File: config.mk
export PLATFORM = asap7
export DESIGN_NAME = muldiv_unit
export DESIGN_NICKNAME = d
export VERILOG_FILES = /design/src/rtl/muldiv_unit.sv
export SDC_FILE = /design/constraint.sdc
export NUM_CORES = 1
export LEC_CHECK = 0
export ABC_AREA = 0
export BUFFER_PORTS_ARGS = -buffer_cell BUFx2_ASAP7_75t_R
export CAP_MARGIN = 20
export CORE_UTILIZATION = 56
export CORNER = BC
export DETAILED_ROUTE_END_ITERATION = 6
export GPL_TIMING_DRIVEN = 0
export HOLD_SLACK_MARGIN = 2.0
export PLACE_DENSITY_LB_ADDON = 0.3
export SYNTH_ARGS = -nofsm -noshare
export SYNTH_HDL_FRONTEND = slang
export SYNTH_SLANG_ARGS = --single-unit
File: constraint.sdc
# times in ps, capacitances in fF
create_clock -name clock -period 420 [get_ports clock]
set_input_delay 84 -clock clock [delete_from_list [all_inputs] [get_ports clock]]
set_output_delay 84 -clock clock [all_outputs]
set_load 5 [all_outputs]
File: src/rtl/muldiv_unit.sv
// rtl/muldiv_unit.sv - iterative radix-2 unsigned multiply/divide unit for the Execute stage
// Shares one accumulator/shift pair between shift-add multiply and restoring divide.
module muldiv_unit #(
  parameter int WIDTH = 32,
  parameter int CNT_W = 5
) (
  input  logic             clock,
  input  logic             reset,
  input  logic             start,
  input  logic [1:0]       op,
  input  logic [WIDTH-1:0] src_a,
  input  logic [WIDTH-1:0] src_b,
  input  logic             x_stall,
  input  logic             flush,
  output logic             alu_ready,
  output logic [WIDTH-1:0] result,
  output logic             result_valid
);

  typedef enum logic [1:0] {
    S_IDLE = 2'd0,
    S_BUSY = 2'd1,
    S_DONE = 2'd2
  } state_e;

  state_e             state_q, state_d;
  logic [CNT_W-1:0]   cnt_q, cnt_d;
  logic [1:0]         op_q, op_d;
  logic [WIDTH-1:0]   acc_q, acc_d;
  logic [WIDTH-1:0]   lo_q, lo_d;
  logic [WIDTH-1:0]   b_q, b_d;
  logic [WIDTH-1:0]   result_q, result_d;

  logic               accept;
  logic               last_iter;
  logic [WIDTH:0]     mul_sum;
  logic [WIDTH:0]     div_shift;
  logic [WIDTH:0]     div_diff;
  logic               div_ge;
  logic [WIDTH-1:0]   iter_acc;
  logic [WIDTH-1:0]   iter_lo;

  assign accept    = (state_q == S_IDLE) && start && !flush;
  assign last_iter = (state_q == S_BUSY) && (cnt_q == '0);

  // State register
  always_ff @(posedge clock) begin
    if (reset) begin
      state_q <= S_IDLE;
    end else begin
      state_q <= state_d;
    end
  end

  // Next-state logic; flush overrides everything except reset
  always_comb begin
    state_d = state_q;
    if (flush) begin
      state_d = S_IDLE;
    end else begin
      case (state_q)
        S_IDLE: if (start)      state_d = S_BUSY;
        S_BUSY: if (cnt_q == '0) state_d = S_DONE;
        S_DONE: if (!x_stall)   state_d = S_IDLE;
        default:                state_d = S_IDLE;
      endcase
    end
  end

  // Output logic
  always_comb begin
    alu_ready    = 1'b1;
    result_valid = 1'b0;
    case (state_q)
      S_IDLE: alu_ready = !(start && !flush);
      S_BUSY: alu_ready = 1'b0;
      S_DONE: result_valid = !flush;
      default: alu_ready = 1'b1;
    endcase
  end

  // Multiply: product is {acc, lo}; lo starts as the multiplier and drains out LSB-first.
  assign mul_sum = {1'b0, acc_q} + (lo_q[0] ? {1'b0, b_q} : '0);

  // Divide: acc is the remainder, lo shifts the dividend out MSB-first and the quotient in.
  // The borrow bit of the (WIDTH+1)-bit trial subtraction decides the quotient bit.
  assign div_shift = {acc_q, lo_q[WIDTH-1]};
  assign div_diff  = div_shift - {1'b0, b_q};
  assign div_ge    = !div_diff[WIDTH];

  always_comb begin
    iter_acc = mul_sum[WIDTH:1];
    iter_lo  = {mul_sum[0], lo_q[WIDTH-1:1]};
    if (op_q[1]) begin
      iter_acc = div_ge ? div_diff[WIDTH-1:0] : div_shift[WIDTH-1:0];
      iter_lo  = {lo_q[WIDTH-2:0], div_ge};
    end
  end

  // Datapath next-state; an aborted operation never reaches the result register
  always_comb begin
    cnt_d    = cnt_q;
    op_d     = op_q;
    acc_d    = acc_q;
    lo_d     = lo_q;
    b_d      = b_q;
    result_d = result_q;
    if (accept) begin
      cnt_d = CNT_W'(WIDTH - 1);
      op_d  = op;
      acc_d = '0;
      lo_d  = src_a;
      b_d   = src_b;
    end else if ((state_q == S_BUSY) && !flush) begin
      acc_d = iter_acc;
      lo_d  = iter_lo;
      if (last_iter) begin
        // MULHU and REMU take the upper half, MUL and DIVU the lower half
        result_d = op_q[0] ? iter_acc : iter_lo;
      end else begin
        cnt_d = cnt_q - CNT_W'(1);
      end
    end
  end

  always_ff @(posedge clock) begin
    if (reset) begin
      cnt_q    <= '0;
      op_q     <= '0;
      acc_q    <= '0;
      lo_q     <= '0;
      b_q      <= '0;
      result_q <= '0;
    end else begin
      cnt_q    <= cnt_d;
      op_q     <= op_d;
      acc_q    <= acc_d;
      lo_q     <= lo_d;
      b_q      <= b_d;
      result_q <= result_d;
    end
  end

  assign result = result_q;

endmodule

* Yosys cells after proc, flatten, opt, wreduce, memory -nomap -nowiden *
Index checks and enable logic that the tools add are counted.
Widths: inputs -> output; s select.

storage, ports and cells
  bits in registers = 137
  output and inout bits = 34

cells by class
  equality and inequality tests = 6
  bitwise logic cells = 1
  muxes and demuxes = 16
  add/subtract/negate cells = 3
  reductions and logical operators = 16

operators with widths
  cell                 count
  $mux 32              7
  $add 32x32->33       1
  $sub 33x32->33       1
  $mux 5               3
  $ne 2x2->1 const B   4
  $mux 2               3
  $pmux 2 s3           1
  $reduce_and 3->1     2
  $logic_and 1x1->1    5
  $logic_not 5->1      1
  $sub 5x1->5 const B  1
  $reduce_or 2->1      2
  $logic_not 1->1      3
  $eq 2x1->1 const B   1
  $eq 2x2->1 const B   1
  $logic_not 2->1      1
  $pmux 1 s2           1
  $reduce_and 2->1     1
  $reduce_bool 2->1    1
  $mux 1               1
  $not 1->1            1

* Depth between registers and ports, before layout *
Gate-level depths: netlist of run 1.

  depth after elaboration = 5
  gate-level depth with buffers = 20

* Least setup slack after synthesis of run 1 *
Ideal clock, no wire load.

  kind = reg2reg
  start = register lo_q[0]
  end = register result_q[19], in the netlist result[19]
  setup slack = -40.7 ps
  data required time = 404.9 ps
  cell stages (with the launch flop) = 21
  arrival = 445.6 ps
  library setup time = 15.1 ps
  path through = DFFHQNx1 -> BUFx3 -> BUFx6f -> BUFx3 -> BUFx3 -> BUFx3 -> BUFx3 -> BUFx2 -> OR2x2 -> FAx1 -> INVx1 -> OR4x1 -> OA21x2 -> AO31x2 -> AO21x1 -> OA22x2 -> OA22x2 -> XNOR2x2 -> AO221x1 -> AO21x1 -> OA21x2

on the way
  word-level cells in the longest chain between the ends = 4

RTL lines
  what                      RTL line  RTL
  start: declaration        30        logic [WIDTH-1:0] lo_q, lo_d;
  start signal: assignment  138       lo_q <= lo_d;
  $mux 32                   83        assign mul_sum = {1'b0, acc_q} + (lo_q[0] ? {1'b0, b_q} : '0);
  $add 32x32->33            83
  $mux 32                   94        if (op_q[1]) begin
  $mux 32                   119       result_d = op_q[0] ? iter_acc : iter_lo;
  end signal: assignment    140       result_q <= result_d;
  end: declaration          32        logic [WIDTH-1:0] result_q, result_d;

No other way between the ends.
A chain may end at the register's enable or synchronous reset.

* Final worst setup path of run 1 *
Ends and elaborated chain as after synthesis.

==> results of run 1 <==
==> timing repair <==
item / in CTS / in global routing
setup endpoints to repair: 23 / 9
gates resized for setup: 1 / 4
gates cloned: 0 / 1
endpoints found under the hold margin: 0 / 0
setup buffers: 1 / 7
pin swaps: 1 / 4
==> worst max-delay path by stage <==
stage                 start    endpoint  slack (ps)  cells after the start
floorplan           lo_q[0]  result[19]           1                     20
global placement    lo_q[0]  result[19]         -53                     20
detailed placement  lo_q[0]  result[19]         -56                     20
CTS                 lo_q[0]  result[19]           6                     17
global route        lo_q[0]  result[19]          29                     16
finish              lo_q[0]  result[19]          33                     16
==> per-layer routing <==
| layer | share of wire | GRT usage |
|---|---|---|
| M2 | 0.33 | 0.359 |
| M3 | 0.48 | 0.309 |
| M4 | 0.16 | 0.0501 |
| M5 | 0.029 | 0.0383 |
| M6 | 0.00035 | 0 |
| M7 | 0.00018 | 0 |
==> cell usage after synthesis, types with 61 or more instances <==
library cell,count
NOR2x1,80
XNOR2x2,112
INVx1,145
OR2x2,72
AO21x1,128
OA211x2,89
NAND2x1,80
DFFHQNx1,137
AND2x2,115
OA21x2,105
AND3x1,61
BUFx2,113
==> kinds of logic (layout without fill, tap and decap cells) <==
family,Yosys count,in the layout
and+or+nand+nor,546,546
AOI/OAI and AO/OA,509,509
buffers and inverters,292,433
DFF,137,137
xor gates and xnor gates,132,132
adders and majority gates,40,40
==> where the power goes <==
group,internal [mW],leakage (nW),switching (mW),total [mW]
Sequential,0.524,22.4,0.0170,0.541
Combinational,0.290,131,0.313,0.604
Clock,0.332,5.22,0.237,0.569
Total,1.15,158,0.567,1.71
==> worst min-delay path: stages <==
cell   delay, ps
BUFx2         11
OR3x1         10
INVx1          5
==> per-stage QoR <==
stage | std cells | hold slack [ps]
detailed placement | 1896 | 40.9
global route | 1933 | 30.8
global placement | 1896 | 40.3
floorplan | 1656 | 39.0
CTS | 1926 | 30.8
finish | 1933 | 34.1
==> placed cells by master (no fill, tap or decap), drive strengths merged, types with 73 or more instances in the layout <==
master,netlist,final
AND2,117,117
AO21,129,129
BUF,143,276
DFFHQN,137,137
INV,149,155
NAND2,80,80
NOR2,80,80
OA21,105,105
OA211,89,89
OR2,73,73
XNOR2,123,123
==> sequential cells by signal (all words and copies together), names as in the netlist <==
signal / cells
cnt_q: 5
result: 32
acc_q: 32
lo_q: 32
op_q: 2
state_q: 2
b_q: 32
==> layout make-up <==
| type | count | area (um^2) | share of cell area |
|---|---|---|---|
| tap | 136 | 3.97 | 0.0185 |
| clock buffer | 24 | 4.77 | 0.0223 |
| sequential | 137 | 39.9 | 0.187 |
| timing repair buffer | 113 | 8.46 | 0.0395 |
| inverter | 149 | 6.58 | 0.0307 |
| clock inverter | 8 | 1.28 | 0.00600 |
| multi-input combinational | 1227 | 137 | 0.642 |
| buffer | 139 | 11.5 | 0.0538 |
==> flow_summary.toml, run 1 <==
[setup_path]
crit_chain = "BUFx6f > BUFx16f > BUFx12f > OR2x2 > FAx1 > INVx1 > OR4x1 > OA21x2 > AO31x2 > AO21x2 > OA22x2 > OA22x2 > XNOR2x2 > AO221x1 > AO21x1 > OA21x2"
end_kind = "register"
cp_max_fo = 23
r2r_setup_slack_ps = 33
reg2reg_from = "lo_q[0]"
path_buf_inv = 4
crit_type = "register to register"
start_kind = "register"
critPathMaxStageDelay_ps = 43
critPathTopFamily = "compound AO/OA/AOI/OAI gates"
ff2ff_path_depth = 16
cp.arrival_ps = 447
critPathRequiredTime_ps = 480
cpMaxStageDelayCell = "DFFHQNx1"
r2r-end = "result[19]"

[floorplan]
row_count = 68
die_w_um = 20.7
core_area_um2 = 342
start_util = 0.571
die_h_um = 20.7
ios = 105
dieArea_um2 = 428

[place]
placed_cell_area_um2 = 208
io_buffers = 104
hpwl_um = 4480
routabilityCongestion = 0.658
post-place-ws_ps = -55.8

[worst_hold_path]
hold_class = "input pin to register"
min_path_cells = 3
min-delay-start = "flush"
whs_endpoint = "state_q[1]"

[logic_synthesis]
synthCells = 1656
ys_seq_area_frac = 0.204
yosysWarnings = 1
synthAdderAreaFrac = 0.0276
syn_area_um2 = 195
synth_comb_area_leader = "compound AO/OA/AOI/OAI gates"
yosys.area_share.simple = 0.259
ys.flop_type = "DFFHQNx1"
synth_nets = 1729
synth_top_area_frac = 0.204
synth_compound_area_frac = 0.307
synth-seq-cells = 137
synth.distinct_cells = 48
synth_xor_area_frac = 0.109
ys_top_cells_by_area = "DFFHQNx1 (20%), XNOR2x2 (9.2%), AO21x1 (5.7%), OA21x2 (5.5%), OA211x2 (5.3%)"
synth.avg_cell_area_um2 = 0.118
async_reset_ff_frac = 0
synth_top_area_cell = "DFFHQNx1"

[clock_network]
numCtsBuffers = 17
cts_sinks = 137
cts.clk_slew.worst_paths_ps = 13
ctsHoldBuffers = 0
cts_root_buf = "BUFx4"
cts_htree_levels = 4
clock_latency_ps = 66
cts_tree = "done"
cts_buffer_depth = 2

[sta]
fin_tns_setup_ps = 0
setup_slack_ps = 32.9
fmax_ghz = 2.58
rsz0062_at_grt = "false"
finClkSkew_ps = 5.37
slew_headroom = 0.742
fin_crit_sh = 0.922
drv_slew = 0
tightest_slew_ps = 82.5
setup-violations-final = 0
timing.final.hold_violations = 0
period_needed_ps = 387

[run_status]
status = "completed"

[power_and_ir_drop]
finalPower_mw = 1.71
p_leak_nw = 158
p_per_area_mw_per_mm2 = 8010
ir_worst_vdd_mv = 3.29

[finish]
fillCellCount = 1881
diodes = 0
area_delta_synth_final_pct = 9.51
drive_above_1_share = 0.497
fin_nets = 1857
finish.instance_area_um2 = 214
final_util = 0.626

[drt]
via_per_inst = 8.72
wl_um = 5680
drtIter0Drc = 471
first_pass_iters = 4
drc = 0
wire_per_inst_um = 2.94
m3_length_um = 2700
vias = 16900
route.m4.wl_um = 926
wirelength_m2_um = 1880
ant_nets = 0

[grt]
grt_start_max_net_pins = 38
first_global_vias = 14600
grt-ovfl-total = 0
grt_first_pass_wirelength_um = 8220
grt_usage = 0.155

[run]
maxCapViolCount = 0
No activity file was read; power rests on OpenSTA's default activity.
==> run 2: changes to the inputs <==
--- a/config.mk
+++ b/config.mk
@@ -14,6 +14,7 @@
 export GPL_TIMING_DRIVEN = 0
 export HOLD_SLACK_MARGIN = 2.0
 export PLACE_DENSITY_LB_ADDON = 0.3
+export REMOVE_ABC_BUFFERS = 1
 export SYNTH_ARGS = -nofsm -noshare
 export SYNTH_HDL_FRONTEND = slang
 export SYNTH_SLANG_ARGS = --single-unit
==> run 2 against run 1 <==
Via count down 8.0%. Critical path depth down 5. Combinational power down 13%. Critical endpoint is now result[20]. Fmax down 4.9%. Sequential share of layout area up 0.90 points. Hold slack better by 2.0 ps. First-iteration DRC count down 8.7%. Largest power group is now registers. Global-route usage down 2.5 points. Sequential cell count unchanged.
==> flow_summary.toml, run 2 (synthesis gave the netlist of run 1 again) <==
[finish]
layout_common_cells = "INVx1 (142), DFFHQNx1 (135), AO21x1 (128)"
final_util = 0.597
diodes = 0
fin_nets = 1721
area_delta_synth_final_pct = 4.53
drive_above_1_share = 0.458
final_common_cell = "INVx1"

[sta]
rsz0062_at_grt = "false"
timing.final.hold_violations = 0
setup-violations-final = 0
period_needed_ps = 407
fmax_ghz = 2.46
finClkSkew_ps = 5.58
setup_slack_ps = 12.8
fin_crit_sh = 0.970
drv_slew = 0
slew_headroom = 0.271
tightest_slew_ps = 233

[place]
routabilityCongestion = 0.603
io_buffers = 104
post-place-ws_ps = -8.84
hpwl_um = 3470

[drt]
wire_per_inst_um = 2.61
wirelength_m2_um = 1720
drtIter0Drc = 430
m3_length_um = 2380
wl_um = 4700
via_per_inst = 8.64
vias = 15500
first_pass_iters = 4
route.m4.wl_um = 481
drc = 0
ant_nets = 0

[power_and_ir_drop]
p_leak_nw = 149
p_per_area_mw_per_mm2 = 8070
finalPower_mw = 1.65
ir_worst_vdd_mv = 3.20

[setup_path]
cp.depth = 11
cpMaxStageDelayCell = "DFFHQNx1"
end_kind = "register"
start_kind = "register"
crit_chain = "INVx1 > AO22x1 > AO32x1 > AO22x2 > AO21x1 > AOI21x1 > AND3x1 > OA211x2 > XNOR2x2 > OA211x2 > NOR3x1"
critPathTopFamily = "compound AO/OA/AOI/OAI gates"
r2r_setup_slack_ps = 13
path_buf_inv = 1
ff2ff_path_depth = 11
cpMostUsedCell = "OA211x2"
cp_max_fo = 19
cp.arrival_ps = 457
critPathMaxStageDelay_ps = 70
critPathRequiredTime_ps = 470
crit_type = "register to register"

[floorplan]
row_count = 68
start_util = 0.571
core_area_um2 = 342
ios = 105
die_w_um = 20.7
dieArea_um2 = 428
die_h_um = 20.7

[clock_network]
cts.clk_slew.worst_paths_ps = 14
cts_tree = "done"
cts_setup_buffers = 0
cts_htree_levels = 4
ctsHoldBuffers = 0
cts_sinks = 137
clock_latency_ps = 66
numCtsBuffers = 17
cts_buffer_depth = 2
cts_resized = 1
cts_root_buf = "BUFx4"

[run]
maxCapViolCount = 0

[grt]
grt_start_max_net_pins = 48
first_global_vias = 13700
grt_first_pass_wirelength_um = 7200
grt_usage = 0.130
grt-ovfl-total = 0

[worst_hold_path]
hold_class = "input pin to register"
min_path_cells = 3

[run_status]
status = "completed"
[run 2: cell count changes in the layout (fill, tap and decap cells not counted), moves of 3 or more]
| cell | previous run | this run |
|---|---|---|
| BUFx2 | 218 | 105 |
| BUFx3 | 20 | 0 |
| BUFx16f | 1 | 7 |
| BUFx6f | 7 | 1 |
| BUFx4f | 7 | 2 |
| AO21x1 | 125 | 128 |
| AO21x2 | 4 | 1 |
| INVx1 | 145 | 142 |
| INVx2 | 4 | 7 |
[run 2: cell type report]
type | count | area, um^2
Inverter | 149 | 6.62
Timing Repair Buffer | 116 | 10.9
Multi-Input combinational cell | 1227 | 137
Fill cell | 1829 | 138
Clock buffer | 22 | 4.34
Sequential cell | 137 | 40.0
Tap cell | 136 | 3.97
Clock inverter | 10 | 0.991
[run 2: path summary, 6_finish.rpt]
| path | startpoint | to |
|---|---|---|
| setup / recovery | acc_q[15] | result[20] |
| hold / removal | flush | state_q[1] |
| setup reg to reg | acc_q[15] | result[20] |
| hold reg to reg | result[14] | result[14] |
[run 2: worst min-delay path, stage by stage]
cell and delay (ps):
BUFx2 12, OR3x1 10, INVx1 5
[run 2: metrics by stage]
step	hold slack [ps]	std cells	TNS, ps	area [um^2]
floorplan	38.8	1513	-13080	184
global placement	41.5	1753	-26353	196
detailed placement	41.2	1764	-13.8	199
CTS	32.7	1796	0	204
global route	33.7	1797	0	204
finish	36.1	1797	0	204
[run 2: per-layer routing]
metal	share of wire	up-vias	track usage
M7	0	-	0
M5	0.026	0	0.0264
M6	0	0	0
M3	0.51	1108	0.276
M2	0.37	8498	0.300
M4	0.10	128	0.0268
M1	-	5787	-
[run 2: power by group]
part / switching [mW] / internal (mW)
sequential: 0.0562 / 0.525
clock: 0.238 / 0.305
combinational: 0.250 / 0.274
total: 0.544 / 1.10
==> run 3: changes to the inputs <==
--- a/config.mk
+++ b/config.mk
@@ -11,9 +11,10 @@
 export CORE_UTILIZATION = 56
 export CORNER = BC
 export DETAILED_ROUTE_END_ITERATION = 6
+export GPL_ROUTABILITY_DRIVEN = 0
 export GPL_TIMING_DRIVEN = 0
 export HOLD_SLACK_MARGIN = 2.0
-export PLACE_DENSITY_LB_ADDON = 0.3
+export PLACE_DENSITY = 0.8
 export REMOVE_ABC_BUFFERS = 1
 export SYNTH_ARGS = -nofsm -noshare
 export SYNTH_HDL_FRONTEND = slang
==> run 3 against run 2 <==
Design area grew 0.67%. First-iteration DRC count shrank 12%. Utilization increased by 0.40 points. Power is 6.1% higher. Via count grew 0.26%. Cell count unchanged. Critical path depth unchanged. Global-route usage is 0.081 points lower. Clock skew shrank 0.65 ps. Sequential share of layout area shrank 0.12 points. Largest power group is now clock. Fmax fell by 0.94%. Register-to-register slack lost 4 ps.
==> flow_summary.toml, run 3 (synthesis gave the netlist of run 1 again) <==
[run_status]
status = "completed"

[floorplan]
die_w_um = 20.7
ios = 105
row_count = 68
start_util = 0.571
die_h_um = 20.7
core_area_um2 = 342
dieArea_um2 = 428

[setup_path]
path_buf_inv = 1
start_kind = "register"
cp.arrival_ps = 461
r2r-end = "acc_q[20]"
crit_chain = "INVx1 > AO22x1 > AO32x1 > AO22x2 > AO21x1 > AOI21x1 > AND3x1 > OA211x2 > XNOR2x2 > OA211x2 > AOI211x1"
end_kind = "register"
cpMostUsedCell = "OA211x2"
cp.depth = 11
crit_type = "register to register"
ff2ff_path_depth = 11
critPathLaunch = "acc_q[15]"
cpMaxStageDelayCell = "DFFHQNx1"
critPathRequiredTime_ps = 469
reg2reg_from = "acc_q[15]"
cp_max_fo = 19
crit_end = "acc_q[20]"
critPathMaxStageDelay_ps = 70
r2r_setup_slack_ps = 9
critPathTopFamily = "compound AO/OA/AOI/OAI gates"

[sta]
slew_headroom = 0.221
rsz0062_at_grt = "false"
setup-violations-final = 0
fin_crit_sh = 0.979
drv_slew = 0
period_needed_ps = 411
tightest_slew_ps = 249
fmax_ghz = 2.43
finClkSkew_ps = 4.93
timing.final.hold_violations = 0

[run]
maxCapViolCount = 0

[clock_network]
numCtsBuffers = 17
cts_sinks = 137
cts_tree = "done"
cts_buffer_depth = 2
cts_htree_levels = 4
cts_root_buf = "BUFx4"
cts.clk_slew.worst_paths_ps = 15
clock_latency_ps = 66

[place]
hpwl_um = 3400
io_buffers = 104
placed_cell_area_um2 = 198

[power_and_ir_drop]
ir_worst_vdd_mv = 4.14
clkPwrFrac = 0.368
p_sw_mw = 0.545
p_leak_nw = 150
p_per_area_mw_per_mm2 = 8510
swShare = 0.312
p_comb_frac = 0.301
internal_power_mw = 1.20
seqPwrFrac = 0.332

[drt]
wire_per_inst_um = 2.62
via_per_inst = 8.66
drc = 0
m3_length_um = 2410
ant_nets = 0
route.m4.wl_um = 514
wl_um = 4720
first_pass_iters = 4
vias = 15600
maxUsedRoutingLayer = "M5"
drtIter0Drc = 377
wirelength_m2_um = 1670

[grt]
first_global_vias = 14000
grt_first_pass_wirelength_um = 7210
grt_start_max_net_pins = 48
grt-ovfl-total = 0
grt_usage = 0.129

[worst_hold_path]
min-delay-start = "flush"
hold_class = "input pin to register"

[finish]
area_delta_synth_final_pct = 5.23
final_common_cell = "INVx1"
final_util = 0.601
drive_above_1_share = 0.458
layout_common_cells = "INVx1 (142), DFFHQNx1 (135), AO21x1 (128)"
diodes = 0
finish.instance_area_um2 = 206
fin_nets = 1721
run 3: worst min-delay path by stage:
stage                 end  slack, ps  depth (start not counted)
3_3_place_gp   result[14]         42                          1
2_1_floorplan  result[14]         39                          1
4_1_cts        state_q[1]         33                          3
3_5_place_dp   result[14]         41                          1
5_1_grt        state_q[1]         33                          3
6_report       state_q[1]         34                          3
run 3: area by class of cell:
| class | count | area (um^2) |
|---|---|---|
| Sequential cell | 137 | 40.0 |
| Clock inverter | 7 | 0.919 |
| Tap cell | 136 | 3.97 |
| Timing Repair Buffer | 116 | 10.9 |
| Inverter | 149 | 6.62 |
| Fill cell | 1692 | 136 |
| Multi-Input combinational cell | 1227 | 137 |
| Clock buffer | 25 | 5.77 |
run 3: timing repair:
item	4_1_cts	5_1_grt
hold buffers	0	0
setup endpoints to repair	15	10
cloned	0	0
pin swaps	0	0
gates resized for setup	1	1
setup buffers	0	1
run 3: power by group through the flow:
stage	sequential (mW)	combinational [mW]	clock, mW
global placement	0.608	0.509	0
floorplan	0.599	0.438	0
global route	0.582	0.542	0.658
detailed placement	0.597	0.515	0
finish	0.580	0.526	0.643
CTS	0.582	0.517	0.644
run 3: stage by stage:
step | cells | setup WS, ps | hold slack (ps) | setup TNS, ps | total power, mW
after floorplan | 1513 | -227 | 38.8 | -13080 | 1.04
after global placement | 1753 | -344 | 41.6 | -25914 | 1.12
after detailed placement | 1762 | -23.1 | 41.2 | -129 | 1.11
after CTS | 1794 | 2.45 | 33.2 | 0 | 1.74
after global routing | 1797 | 4.43 | 32.7 | 0 | 1.78
final | 1797 | 8.91 | 34.5 | 0 | 1.75
run 3: per-layer routing:
metal,up-vias,track usage
M1,5789,-
M2,8435,0.292
M3,1221,0.278
M4,117,0.0233
M5,0,0.0312
M6,0,0
M7,-,0
run 3: worst register-to-register path: cells and delay by family, from the launching register on:
kind	cells	stage delay (ps)
AOI/OAI and AO/OA	8	199
xor gates and xnor gates	1	26
buffers and inverters	1	37
DFF	1	70
and+or+nand+nor	1	65
